$ cat config.mk
export PLATFORM = ihp-sg13g2
export DESIGN_NAME = carry_bypass_adder_base
export DESIGN_NICKNAME = d
export VERILOG_FILES = /design/src/rtl/carry_bypass_adder_base_pkg.sv /design/src/rtl/cba_full_adder.sv /design/src/rtl/carry_bypass_adder_base.sv
export SDC_FILE = /design/constraint.sdc
export NUM_CORES = 1
export LEC_CHECK = 0
export ABC_AREA = 1
export ABC_CLOCK_PERIOD_IN_PS = 800
export BUFFER_PORTS_ARGS = -buffer_cell sg13g2_buf_1
export CORE_AREA = 35 35 98 101
export DETAILED_ROUTE_END_ITERATION = 10
export DIE_AREA = 0 0 133 136
export PLACE_DENSITY = 0.3
export SYNTH_ARGS = -nofsm -noshare
export SYNTH_HDL_FRONTEND = slang
export SYNTH_SLANG_ARGS = --single-unit
export TNS_END_PERCENT = 5
$ cat constraint.sdc
create_clock -name clk -period 0.8 [get_ports clk]
set_input_delay 0.12 -clock clk [delete_from_list [all_inputs] [get_ports clk]]
set_output_delay 0.12 -clock clk [all_outputs]
set_load 0.005 [all_outputs]
$ cat src/rtl/carry_bypass_adder_base_pkg.sv
// rtl/carry_bypass_adder_base_pkg.sv - shared block-width defaults for the carry-bypass adder family
//
// Purpose: single place for the default block width (`BLOCK_LEN) and the
// width localparams shared by the base block and the multi-block adders
// built from it.
// Ports: none (package).

`ifndef BLOCK_LEN
`define BLOCK_LEN 4
`endif

package carry_bypass_adder_base_pkg;

    // Default width of one carry-bypass block.
    localparam int CBA_BLOCK_LEN = `BLOCK_LEN;

    // Width of the {carry-out, sum} result for a block of the given width.
    function automatic int cba_result_width(input int block_len);
        return block_len + 1;
    endfunction

endpackage

$ cat src/rtl/cba_full_adder.sv
// rtl/cba_full_adder.sv - one-bit full adder cell exposing propagate and generate
//
// Purpose: bit cell of the carry-bypass block.
// Ports:
//   a, b : addend bits
//   ci   : carry into this bit
//   s    : sum bit, p ^ ci
//   p    : bit propagate, a ^ b
//   g    : bit generate, a & b
//   co   : carry out of this bit, g | (p & ci)

module cba_full_adder (
    input  logic a,
    input  logic b,
    input  logic ci,
    output logic s,
    output logic p,
    output logic g,
    output logic co
);

    assign p  = a ^ b;
    assign g  = a & b;
    assign s  = p ^ ci;
    assign co = g | (p & ci);

endmodule

$ cat src/rtl/carry_bypass_adder_base.sv
// rtl/carry_bypass_adder_base.sv - one registered carry-bypass (carry-skip) adder block
//
// Purpose: {cout, sum} = a + b + cin for one BLOCK_LEN-bit block. The carry
// chain is combinational; the result is registered, giving a one-cycle latency.
// Ports:
//   clk  : clock, all state updates on posedge
//   rst  : asynchronous active-high reset, clears sum and cout
//   a, b : unsigned addends, BLOCK_LEN bits
//   cin  : carry into bit 0
//   sum  : registered sum, BLOCK_LEN bits
//   cout : registered block carry-out

module carry_bypass_adder_base
    import carry_bypass_adder_base_pkg::*;
#(
    parameter int BLOCK_LEN = CBA_BLOCK_LEN
) (
    input  logic                 clk,
    input  logic                 rst,
    input  logic [BLOCK_LEN-1:0] a,
    input  logic [BLOCK_LEN-1:0] b,
    input  logic                 cin,
    output logic [BLOCK_LEN-1:0] sum,
    output logic                 cout
);

    localparam int RES_W = cba_result_width(BLOCK_LEN);

    logic [BLOCK_LEN-1:0] s;
    logic [BLOCK_LEN-1:0] p;
    // Generate bits are consumed inside each cell's carry equation only.
    logic [BLOCK_LEN-1:0] unused_g;
    logic                 ripple_carry;
    logic                 block_p;
    logic                 cout_next;
    logic [RES_W-1:0]     result_q;

    // Each cell keeps its own ci/co so the ripple chain is a plain
    // cell-to-cell connection rather than a self-referencing vector.
    for (genvar i = 0; i < BLOCK_LEN; i++) begin : g_bit
        logic ci;
        logic co;

        if (i == 0) begin : g_first
            assign ci = cin;
        end else begin : g_rest
            assign ci = g_bit[i-1].co;
        end

        cba_full_adder u_fa (
            .a  (a[i]),
            .b  (b[i]),
            .ci (ci),
            .s  (s[i]),
            .p  (p[i]),
            .g  (unused_g[i]),
            .co (co)
        );
    end

    assign ripple_carry = g_bit[BLOCK_LEN-1].co;

    // When every bit propagates, the block carry-out is cin itself, so the
    // skip leg bypasses the ripple chain. Both legs are always driven.
    assign block_p   = &p;
    assign cout_next = block_p ? cin : ripple_carry;

    always_ff @(posedge clk or posedge rst) begin
        if (rst) begin
            result_q <= '0;
        end else begin
            result_q <= {cout_next, s};
        end
    end

    assign sum  = result_q[BLOCK_LEN-1:0];
    assign cout = result_q[RES_W-1];

endmodule

$ cat ihp-sg13g2_excerpts/config.mk
# Some lines of ihp-sg13g2/config.mk
# The design's config.mk overrides what is set with ?=.
export DONT_USE_CELLS += \
sg13g2_lgcp_1 \
sg13g2_sighold \
sg13g2_slgcp_1 \
sg13g2_dfrbp_2
export MIN_ROUTING_LAYER    ?= Metal2
export MAX_ROUTING_LAYER    ?= Metal5
$ cat ihp-sg13g2_excerpts/tech.lef
# Some lines of ihp-sg13g2/lef/sg13g2_tech.lef
LAYER Metal2
  TYPE ROUTING ;
  DIRECTION VERTICAL ;
  PITCH 0.48 ;
  WIDTH 0.20 ;
END Metal2
LAYER Metal3
  TYPE ROUTING ;
  DIRECTION HORIZONTAL ;
  PITCH 0.42 ;
  WIDTH 0.20 ;
END Metal3
LAYER Metal4
  TYPE ROUTING ;
  DIRECTION VERTICAL ;
  PITCH 0.48 ;
  WIDTH 0.20 ;
END Metal4
LAYER Metal5
  TYPE ROUTING ;
  DIRECTION HORIZONTAL ;
  PITCH 0.42 ;
  WIDTH 0.20 ;
END Metal5
# Some lines of ihp-sg13g2/lef/sg13g2_stdcell.lef
SITE CoreSite
  CLASS CORE ;
  SIZE 0.48 BY 3.78 ;
END CoreSite
$ cat ihp-sg13g2_excerpts/setRC.tcl
# Some lines of ihp-sg13g2/setRC.tcl
# Resistance in kohm and capacitance in pF, per um of wire. Final timing uses extracted values instead.
set_layer_rc -layer Metal2 -resistance 2.53519E-03 -capacitance 1.69121E-04
set_layer_rc -layer Metal3 -resistance 1.54329E-03 -capacitance 1.82832E-04
set_layer_rc -layer Metal4 -resistance 6.31424E-04 -capacitance 1.66454E-04
set_layer_rc -layer Metal5 -resistance 6.84051E-04 -capacitance 8.57431E-05
set_wire_rc -signal -resistance 2.07259E-03 -capacitance 1.73072E-04
set_wire_rc -clock -resistance 2.48603E-03 -capacitance 1.44812E-04
$ cat ihp-sg13g2_excerpts/cells.lib
/* Parts of the Liberty data used for synthesis and timing (excerpt, values as in the source). It
   holds, for a selection of cell families, the type with the most instances after synthesis of the
   first run. It also covers part of the worst setup path after synthesis of the first run. Delay
   tables are given for some arcs of that path, cut to the rows and columns near its slews and
   loads. Other cells, attributes and tables are omitted. */
/* ihp-sg13g2/lib/sg13g2_stdcell_typ_1p20V_25C.lib */
library (sg13g2_stdcell_typ_1p20V_25C) {
  delay_model : table_lookup;
  capacitive_load_unit (1,pf);
  leakage_power_unit : "1pW";
  time_unit : "1ns";
  voltage_unit : "1V";
  nom_temperature : 25;
  nom_voltage : 1.2;
  operating_conditions (sg13g2_stdcell_typ_1p20V_25C) {
    process : 1;
    temperature : 25;
    voltage : 1.2;
  }
  lu_table_template (TIMING_DELAY_7x7ds1) {
    variable_1 : input_net_transition;
    variable_2 : total_output_net_capacitance;
  }
  cell (sg13g2_dfrbpq_1) {
    area : 48.9888;
    cell_leakage_power : 510.516;
    pin (Q) {
      direction : "output";
      function : "IQ";
    }
    pin (CLK) {
      direction : "input";
      capacitance : 0.00276968;
    }
    pin (D) {
      direction : "input";
      capacitance : 0.00141962;
    }
    pin (RESET_B) {
      direction : "input";
      capacitance : 0.00508666;
    }
    ff (IQ,IQN) {
      clear : "RESET_B'";
      clocked_on : "CLK";
      next_state : "D";
    }
  }
  cell (sg13g2_inv_1) {
    area : 5.4432;
    cell_leakage_power : 63.0032;
    pin (Y) {
      direction : "output";
      function : "!(A)";
    }
    pin (A) {
      direction : "input";
      capacitance : 0.00286745;
    }
  }
  cell (sg13g2_nand2_1) {
    area : 7.2576;
    cell_leakage_power : 81.2456;
    pin (Y) {
      direction : "output";
      function : "!(A*B)";
      timing () {
        related_pin : "A";
        timing_sense : negative_unate;
        timing_type : combinational;
        cell_rise (TIMING_DELAY_7x7ds1) {
          index_1 ("0.0186, 0.0966");
          index_2 ("0.001, 0.0234, 0.039");
          values ( \
            "0.022718, 0.0868603, 0.130096", \
            "0.0437056, 0.129513, 0.174291" \
          );
        }
      }
    }
    pin (A) {
      direction : "input";
      capacitance : 0.00288593;
    }
    pin (B) {
      direction : "input";
      capacitance : 0.00297812;
    }
  }
  cell (sg13g2_nand2_2) {
    area : 10.8864;
    pin (Y) {
      direction : "output";
      function : "!(A*B)";
      timing () {
        related_pin : "A";
        timing_sense : negative_unate;
        timing_type : combinational;
        cell_rise (TIMING_DELAY_7x7ds1) {
          index_1 ("0.0186, 0.0966, 0.174");
          index_2 ("0.001, 0.0468");
          values ( \
            "0.0204448, 0.0866931", \
            "0.0389719, 0.129352", \
            "0.0479238, 0.162963" \
          );
        }
        cell_fall (TIMING_DELAY_7x7ds1) {
          index_1 ("0.0186, 0.0966");
          index_2 ("0.001, 0.0468");
          values ( \
            "0.027759, 0.128487", \
            "0.0486642, 0.169885" \
          );
        }
      }
    }
    pin (A) {
      direction : "input";
      capacitance : 0.00559162;
    }
    pin (B) {
      direction : "input";
      capacitance : 0.00571313;
    }
  }
  cell (sg13g2_nor2_2) {
    area : 10.8864;
    cell_leakage_power : 165.861;
    pin (Y) {
      direction : "output";
      function : "!(A+B)";
      timing () {
        related_pin : "A";
        timing_sense : negative_unate;
        timing_type : combinational;
        cell_fall (TIMING_DELAY_7x7ds1) {
          index_1 ("0.0186, 0.0966, 0.174");
          index_2 ("0.001, 0.0234");
          values ( \
            "0.0236448, 0.0508169", \
            "0.0488899, 0.091966", \
            "0.0630889, 0.119788" \
          );
        }
      }
    }
    pin (A) {
      direction : "input";
      capacitance : 0.00580332;
    }
    pin (B) {
      direction : "input";
      capacitance : 0.00560432;
    }
  }
  cell (sg13g2_o21ai_1) {
    area : 9.072;
    pin (Y) {
      direction : "output";
      function : "!((A1+A2)*B1)";
      timing () {
        related_pin : "A2";
        timing_sense : negative_unate;
        timing_type : combinational;
        cell_rise (TIMING_DELAY_7x7ds1) {
          index_1 ("0.0186, 0.0966");
          index_2 ("0.001, 0.0234");
          values ( \
            "0.0584838, 0.216364", \
            "0.0878974, 0.251992" \
          );
        }
      }
    }
    pin (A1) {
      direction : "input";
      capacitance : 0.00337155;
    }
    pin (A2) {
      direction : "input";
      capacitance : 0.0033406;
    }
    pin (B1) {
      direction : "input";
      capacitance : 0.00320963;
    }
  }
  cell (sg13g2_xor2_1) {
    area : 14.5152;
    cell_leakage_power : 184.817;
    pin (X) {
      direction : "output";
      function : "(A^B)";
    }
    pin (A) {
      direction : "input";
      capacitance : 0.00574527;
    }
    pin (B) {
      direction : "input";
      capacitance : 0.00513561;
    }
  }
}
== Yosys cells after proc, flatten, opt, wreduce, memory -nomap -nowiden ==
Index checks and enable logic that the tools add are counted.
Widths: inputs -> output; s select.

* Latch bits: 0
* Input bits: 11
* Memory bits (read-only): 0
* Flip-flop bits (word level): 5
* Word-level logic and storage cells: 23
* Output and inout port bits: 5
* Memories: 0
* Memory bits (writable): 0

* Shifts and indexed selects: 0
* Reduce and logical (&&, ||, !) cells: 1
* Mux-type cells: 1
* Order comparisons: 0
* Eq/ne operators: 0
* Divide/modulo/power cells: 0
* Bitwise gates (word level): 20
* Add/subtract/negate cells: 0
* $mul: 0

{| class="wikitable"
|+ Operators by type and width
! kind !! number
|-
| $and 1x1->1 || 8
|-
| $xor 1x1->1 || 8
|-
| $or 1x1->1 || 4
|-
| $reduce_and 4->1 || 1
|-
| $mux 1 || 1
|}

== Logic depth before layout (Yosys ltp) ==
Gate-level depths: netlist of the first run.

* Depth in word-level cells: 10
* Depth in mapped cells: 8

== Hierarchy ==
Synthesis of the first run repeated with hierarchy kept, for this count alone.

* Cells, all modules: 60
* Area, all modules: 687.7 µm²

{| class="wikitable"
|+ By module, submodules not included
! module !! cells an instance !! times used !! area an instance (µm²)
|-
| cba_full_adder || 12 || 4 || 92.5
|-
| carry_bypass_adder_base || 12 || 1 || 317.5
|}

== Worst setup path after synthesis of the first run ==
Ideal clock, no wire load.

* Path kind: input to register
* Start: input a[0]
* End: register result_q[3]
* Setup time: 118 ps
* Arrival: 534 ps
* Buffers on the path: 0
* Setup slack: 148 ps
* Stages on the path: 8
* Cells stage by stage: nor2_2 > o21ai_1 > nand2_1 > nand2_2 > nand2_2 > nand2_2 > nand2_1 > nand2_1

* Cells in the longest elaborated chain, start to end: 8

{| class="wikitable"
|+ Ends and longest elaborated chain
! item !! line !! text
|-
| from (decl) || carry_bypass_adder_base.sv:20 || <nowiki>input logic [BLOCK_LEN-1:0] a,</nowiki>
|-
| $xor 1x1->1 || cba_full_adder.sv:22 || <nowiki>assign p = a ^ b;</nowiki>
|-
| $and 1x1->1 || cba_full_adder.sv:25 || <nowiki>assign co = g | (p & ci);</nowiki>
|-
| $or 1x1->1 * || cba_full_adder.sv:25 ||
|-
| $and 1x1->1 * || cba_full_adder.sv:25 ||
|-
| $or 1x1->1 * || cba_full_adder.sv:25 ||
|-
| $and 1x1->1 * || cba_full_adder.sv:25 ||
|-
| $or 1x1->1 * || cba_full_adder.sv:25 ||
|-
| $xor 1x1->1 * || cba_full_adder.sv:24 || <nowiki>assign s = p ^ ci;</nowiki>
|-
| via g_bit[3].u_fa.s || cba_full_adder.sv:16 || <nowiki>output logic s,</nowiki>
|-
| to (signal assigned) || carry_bypass_adder_base.sv:72 || <nowiki>result_q <= {cout_next, s};</nowiki>
|-
| to (decl) || carry_bypass_adder_base.sv:36 || <nowiki>logic [RES_W-1:0] result_q;</nowiki>
|}

The timed path passes the listed nets; every way through them passes the cells marked *.

== Worst setup path after layout of the first run ==
Ends and elaborated chain as after synthesis.

== Use of the excerpt's cells after synthesis of the first run ==
{| class="wikitable"
|+ Instances and area
! library cell !! number !! area (µm²)
|-
| nand2_1 || 9 || 65.3
|-
| dfrbpq_1 || 5 || 244.9
|-
| xor2_1 || 5 || 72.6
|-
| nand2_2 || 3 || 32.7
|-
| inv_1 || 2 || 10.9
|-
| nor2_2 || 1 || 10.9
|-
| o21ai_1 || 1 || 9.1
|-
| other types (4) || 4 || 43.5
|-
| all cells || 30 || 489.9
|}

== Slew, load and delay along the worst setup path after synthesis of the first run ==
Ideal clock, no wire load.

* Path kind: input to register
* Arrival at the input port: 0.1200 ns

{| class="wikitable"
|+ Arcs
! library cell !! timing arc !! edges !! input transition (ns) !! fanout !! load capacitance (pF) !! arc delay (ns)
|-
| nor2_2 || A->Y || rise->fall || 0.0000 || 2 || 0.0060 || 0.0228
|-
| o21ai_1 || A2->Y || fall->rise || 0.0169 || 2 || 0.0081 || 0.1081
|-
| nand2_1 || A->Y || rise->fall || 0.1155 || 1 || 0.0055 || 0.0798
|-
| nand2_2 || A->Y || fall->rise || 0.0601 || 2 || 0.0109 || 0.0474
|-
| nand2_2 || A->Y || rise->fall || 0.0398 || 2 || 0.0083 || 0.0505
|-
| nand2_2 || A->Y || fall->rise || 0.0482 || 2 || 0.0059 || 0.0355
|-
| nand2_1 || A->Y || rise->fall || 0.0326 || 1 || 0.0028 || 0.0422
|-
| nand2_1 || A->Y || fall->rise || 0.0316 || 1 || 0.0014 || 0.0274
|}

* Arrival: 0.5338 ns
* Data required time: 0.6821 ns
* Setup slack: 0.1483 ns

==> results of run 1 <==
-- placed cells by master, fill, tap and decap left out --
cell and n:
xor2_1 5, buf_1 17, nand2_1 9, dfrbpq_1 5, nor2b_1 1, xnor2_1 1
nand2_2 3, inv_1 3, nor2_2 1, buf_2 3, o21ai_1 1, inv_4 1
nand3_1 1
-- final timing paths --
path	cells after the start	slack (ns)	endpoint
setup / recovery	9	0.18	result_q[3]$_DFF_PP0_
hold / removal	3	0.16	result_q[4]$_DFF_PP0_
max in group asynchronous	2	0.51	result_q[1]$_DFF_PP0_
min in group asynchronous	2	0.27	result_q[3]$_DFF_PP0_
-- layout make-up --
type,count,area [um2],share of cell area
Timing Repair Buffer,17,123,0.191
Inverter,3,21.8,0.0337
Clock buffer,3,27.2,0.0421
Multi-Input combinational cell,22,223,0.346
Sequential cell,5,245,0.379
Clock inverter,1,5.44,0.00843
-- kinds of logic after synthesis --
family | count (synthesis)
and+or+nand+nor | 15
DFF | 5
buffers and inverters | 3
AOI/OAI and AO/OA | 1
xor gates and xnor gates | 6
-- routing by layer --
layer	up-vias	GRT usage	share of wire	wire length (um)
Metal1	135	-	-	-
Metal2	82	0.0236	0.53	632
Metal3	0	0.0174	0.47	555
Metal4	0	0	0	0
Metal5	-	0	0	0
-- worst max-delay path, stage by stage --
cell and delay, ns:
buf_1 0.07, nor2_2 0.04, o21ai_1 0.11, nand2_1 0.08, nand2_2 0.05, nand2_2 0.05
nand2_2 0.04, nand2_1 0.05, nand2_1 0.03
-- power groups by stage --
stage	clock [mW]	combinational (mW)	sequential, mW
3_3_place_gp	0	0.104	0.389
5_1_grt	0.158	0.116	0.386
6_report	0.141	0.0985	0.385
4_1_cts	0.146	0.105	0.385
2_1_floorplan	0	0.0492	0.392
3_5_place_dp	0	0.105	0.388
-- per-stage QoR --
step | util | instances
2_1_floorplan | - | 30
3_3_place_gp | 0.161 | 47
3_5_place_dp | 0.161 | 47
4_1_cts | 0.170 | 51
5_1_grt | 0.170 | 51
6_report | 0.170 | 51
==> out/results.txt, run 1 <==
Setup crit end kind - register
Initial Util - 0.129
CTS resizes - 0
Max-Cap Viols - 0
Pwr dens - 967 nW/um2
Synth Warn # - 1
Die Wd - 133 um
Max reg flops - 5
Port bufs - 15
Fin crit share - 0.776
CTS tree - done
CTS max path bufs - 2
Fin crit period - 0.621 ns
1st-iter DRT viols - 1
CP Launch Type - input pin
Max_slew headroom - 0.947
CP Data Arrival Time - 0.65 ns
CP Launch Point - a[0]
Global-route total usage across every layer - 0.0101
Reg power frac - 0.616
Synth top area share - 0.500
# DRC - 0
XOR/XNOR Fraction of Synth Area - 0.178
Fill cells - 296
H-tree depth - 1
Initial antenna violation count - 0
Largest family of logic cells by synthesized area - simple AND/OR/NAND/NOR gates
Postcts setup bufs - 0
WL/cell - 23.3 um
Syn nets - 41
Vias per inst - 4.25
Biggest area consumer among synthesized cells - dfrbpq_1
Synth area leaders - dfrbpq_1 50%, xor2_1 15%, nand2_1 13%
Top Ports - 16
Clk slew on worst S/H paths - 0.04 ns
Synth cell count leaders - 9 x nand2_1, 5 x dfrbpq_1, 5 x xor2_1
Synth Register Bits - 5
Final Setup Violations - 0
Taps Inserted - 0
Post-synthesis compound-gate area fraction - 0.0185
Average size of a mapped cell - 16.3 um2
Pin count of the biggest net entering global routing - 6
Worst EP required - 0.83 ns
HP Start - a[3]
Post-synth cell types - 11
Fin worst setup slack - 0.179 ns
P&R area growth vs syn - 31.9%
Maximum VDD drop - 0.00146 V
Clock sink count - 5
Max frequency - 1610 MHz
Multiplexer area fraction after synthesis - 0
Pint - 0.506 mW
Syn Inst Count - 30
CORE AREA - 3800 um2
First drt pass iteration count - 2
First-pass GRT wire length - 1710 um
Worst hold path type - in2reg
Post-route cell area - 646 um2
Root buffer cell - buf_2
Die height - 136 um
Synth Flop Type - dfrbpq_1
Detail Route Antenna Nets - 0
Pins over their fanout limit - 0
Status - complete, no violations
Total Wirelength - 1190 um
Worst Hold Slack - 0.156 ns
Fin. max-slew vios - 0
Die footprint - 18100 um2
Vias in the first global route - 247
Switch share - 0.190
Via count - 217
Comb pwr share - 0.158
CTS Buf Count - 3
Total power - 0.624 mW
Post-synthesis simple-gate area fraction - 0.259
Share of layout cells above drive strength 1 - 0.157
Top Registers - result_q: 5 flops
P_leak - 196 nW
CP max FO - 2
Placed cell areas - 613 um2
Most frequent cell after synthesis - nand2_1
Endpoints failing hold - 0
Net Switching - 0.119 mW
Transition time of the tightest slew-check pin - 0.133 ns
Hold_buf cts - 0
TNS Setup - 0 ns
N_diodes - 0
Critical path class - in2reg
Layout Nets - 63
Register area share after synthesis - 0.500
Most flop-heavy register - result_q
RSZ-0062 raised after global routing - false
Row count - 16
GRT overflow - 0
Cell Area, Synth - 490 um2
Clk pwr share - 0.226
GPL Wtd Cong - 0.478
Worst slack, placed - 0.0135 ns
No activity file was read; power rests on OpenSTA's default activity.
==> inputs of run 2 (changes only) <==
--- a/config.mk
+++ b/config.mk
@@ -5,7 +5,7 @@
 export SDC_FILE = /design/constraint.sdc
 export NUM_CORES = 1
 export LEC_CHECK = 0
-export ABC_AREA = 1
+export ABC_AREA = 0
 export ABC_CLOCK_PERIOD_IN_PS = 800
 export BUFFER_PORTS_ARGS = -buffer_cell sg13g2_buf_1
 export CORE_AREA = 35 35 98 101
==> out/results.txt, run 2 <==
Buffers and inverters on the worst path - 1 (unchanged)
Synth top area share - 0.493 (was 0.500)
CP Cell Sequence - buf_1, a22oi_1, a21oi_2, o21ai_1, nand2_1, xnor2_1 (was buf_1, nor2_2, o21ai_1, nand2_1, nand2_2, nand2_2, nand2_2, nand2_1, nand2_1)
Setup crit end kind - register (unchanged)
Max reg flops - 5 (unchanged)
Most frequent cell after synthesis - xnor2_1 (was nand2_1)
Most flop-heavy register - result_q (unchanged)
CP max FO - 5 (was 2)
H-tree depth - 1 (unchanged)
Detail Route Antenna Nets - 0 (unchanged)
Endpoints failing hold - 0 (unchanged)
First-pass GRT wire length - 1900 um (was 1710 um)
Crit path largest cell delay - 0.11 ns (about the same)
Commonest non-fill, non-tap cells in the layout - 22 x buf_1, 7 x xnor2_1, 5 x o21ai_1, 5 x dfrbpq_1 (was 17 x buf_1, 9 x nand2_1, 5 x xor2_1, 5 x dfrbpq_1)
Average size of a mapped cell - 17.8 um2 (was 16.3 um2)
Fin. max-slew vios - 0 (unchanged)
# DRC - 0 (unchanged)
Synth Register Bits - 5 (unchanged)
GRT overflow - 0 (unchanged)
Max frequency - 1520 MHz (was 1610 MHz)
Worst path top cell family by delay - compound AO/OA/AOI/OAI gates (was simple AND/OR/NAND/NOR gates)
Port bufs - 15 (unchanged)
Synth Warn # - 1 (unchanged)
N_diodes - 0 (unchanged)
1st-iter DRT viols - 4 (was 1)
Row count - 16 (unchanged)
Pwr dens - 923 nW/um2 (was 967 nW/um2)
GPL Wtd Cong - 0.479 (was 0.478)
First drt pass iteration count - 2 (unchanged)
Synth area leaders - dfrbpq_1 49%, xnor2_1 20%, o21ai_1 9.1% (was dfrbpq_1 50%, xor2_1 15%, nand2_1 13%)
Maximum VDD drop - 0.00558 V (was 0.00146 V)
Share of layout cells above drive strength 1 - 0.0741 (was 0.157)
TNS Setup - 0 ns (unchanged)
Post-synth cell types - 12 (was 11)
Transition time of the tightest slew-check pin - 0.134 ns (was 0.133 ns)
Worst hold path type - in2reg (unchanged)
Net Switching - 0.123 mW (was 0.119 mW)
Max_slew headroom - 0.947 (about the same)
Pins over their fanout limit - 0 (unchanged)
Pint - 0.513 mW (was 0.506 mW)
Max-Cap Viols - 0 (unchanged)
Die Wd - 133 um (unchanged)
CTS tree - done (unchanged)
Reg power frac - 0.609 (was 0.616)
CP Launch Type - input pin (unchanged)
Vias per inst - 4.39 (was 4.25)
Hold_buf cts - 0 (unchanged)
CP Data Arrival Time - 0.68 ns (was 0.65 ns)
Top Registers - result_q: 5 flops (unchanged)
Switch share - 0.193 (was 0.190)
Fin crit period - 0.658 ns (was 0.621 ns)
Clk pwr share - 0.224 (was 0.226)
Initial antenna violation count - 0 (unchanged)
Taps Inserted - 0 (unchanged)
Vias in the first global route - 264 (was 247)
Pin count of the biggest net entering global routing - 6 (unchanged)
Clk slew on worst S/H paths - 0.04 ns (about the same)
Syn Inst Count - 28 (was 30)
P_leak - 194 nW (was 196 nW)
Syn nets - 39 (was 41)
Synth cell count leaders - 7 x xnor2_1, 5 x dfrbpq_1, 5 x o21ai_1 (was 9 x nand2_1, 5 x dfrbpq_1, 5 x xor2_1)
Comb pwr share - 0.167 (was 0.158)
CORE AREA - 3800 um2 (unchanged)
CP Launch Point - b[1] (was a[0])
WL/cell - 24.0 um (was 23.3 um)
Worst EP required - 0.83 ns (about the same)
Crit path to - result_q[3]$_DFF_PP0_ (unchanged)
Total Wirelength - 1300 um (was 1190 um)
Die height - 136 um (unchanged)
Postcts setup bufs - 0 (unchanged)
CTS resizes - 0 (unchanged)
Slowest-stage cell, CP - a22oi_1 (was o21ai_1)
Final Setup Violations - 0 (unchanged)
Initial Util - 0.131 (was 0.129)
CTS max path bufs - 2 (unchanged)
Fin crit share - 0.823 (was 0.776)
Layout Nets - 66 (was 63)
Global-route total usage across every layer - 0.0106 (was 0.0101)
Critical path class - in2reg (unchanged)
Root buffer cell - buf_2 (unchanged)
Status - complete, no violations (unchanged)
Core Util, Final - 0.181 (was 0.170)
Clock sink count - 5 (unchanged)
CP Depth - 6 (was 9)
Top Ports - 16 (unchanged)
Via count - 237 (was 217)
P&R area growth vs syn - 38.7% (was 31.9%)
Biggest area consumer among synthesized cells - dfrbpq_1 (unchanged)
Register area share after synthesis - 0.493 (was 0.500)
RSZ-0062 raised after global routing - false (unchanged)
Die footprint - 18100 um2 (unchanged)
Most common cell after layout, fill and taps aside - buf_1 (unchanged)
Synth Flop Type - dfrbpq_1 (unchanged)
Post-DP HPWL - 1160 um
Cell Area, Synth - 497 um2 (was 490 um2)
CTS Buf Count - 3 (unchanged)
-- run 2: cell types whose count changed after synthesis, sizes merged --
cell	before	now
nand2	12	3
xnor2	1	7
o21ai	1	5
xor2	5	1
a21oi	0	2
inv	3	1
a21o	0	1
a22oi	0	1
nand3	1	0
nor2b	1	0
or2	0	1
-- run 2: routing by layer --
| layer | routed length [um] | track usage | vias up | share of wire |
|---|---|---|---|---|
| Metal4 | 0 | 0 | 0 | 0 |
| Metal5 | 0 | 0 | - | 0 |
| Metal2 | 724 | 0.0264 | 88 | 0.56 |
| Metal3 | 570 | 0.0172 | 0 | 0.44 |
| Metal1 | - | - | 149 | - |
-- run 2: logic make-up (layout without fill, tap and decap cells) --
family / count (synthesis) / in the layout / synth area share
and+or+nand+nor: 5 / 5 / 0.0766
AOI/OAI and AO/OA: 9 / 9 / 0.186
xor gates and xnor gates: 8 / 8 / 0.234
buffers and inverters: 1 / 27 / 0.0109
DFF: 5 / 5 / 0.493
-- run 2: per-stage QoR --
step	std cells	worst slack [ns]	area (um2)	power (mW)	hold WS [ns]
after floorplan	28	0.107	497	0.440	0.204
after global placement	50	-0.0358	657	0.504	0.317
after detailed placement	50	-0.0205	657	0.504	0.321
after CTS	54	0.136	689	0.646	0.168
after global routing	54	0.0465	689	0.672	0.181
final	54	0.142	689	0.636	0.167
-- run 2: how the worst min path moves through the flow --
stage | cells past startpoint | to | start
after global placement | 3 | result_q[4]$_DFF_PP0_ | a[3]
final | 3 | result_q[4]$_DFF_PP0_ | a[3]
after CTS | 3 | result_q[4]$_DFF_PP0_ | a[3]
after detailed placement | 3 | result_q[4]$_DFF_PP0_ | a[3]
after global routing | 3 | result_q[4]$_DFF_PP0_ | a[3]
after floorplan | 1 | result_q[0]$_DFF_PP0_ | cin
-- run 2: final cells by class --
cell class                      count  area, um2
Clock buffer                        3       27.2
Clock inverter                      1       5.44
Fill cell                         292       3110
Inverter                            1       5.44
Multi-Input combinational cell     22        247
Sequential cell                     5        245
Timing Repair Buffer               22        160
-- run 2: power groups by stage --
| stage | registers, mW | logic [mW] | clock network (mW) |
|---|---|---|---|
| floorplan | 0.394 | 0.0454 | 0 |
| CTS | 0.387 | 0.113 | 0.146 |
| global route | 0.389 | 0.127 | 0.156 |
| global placement | 0.392 | 0.112 | 0 |
| finish | 0.387 | 0.106 | 0.143 |
| detailed placement | 0.391 | 0.113 | 0 |
-- run 2: worst min-delay path: stages --
cell	delay [ns]
buf_1	0.07
nand2_1	0.04
o21ai_1	0.04
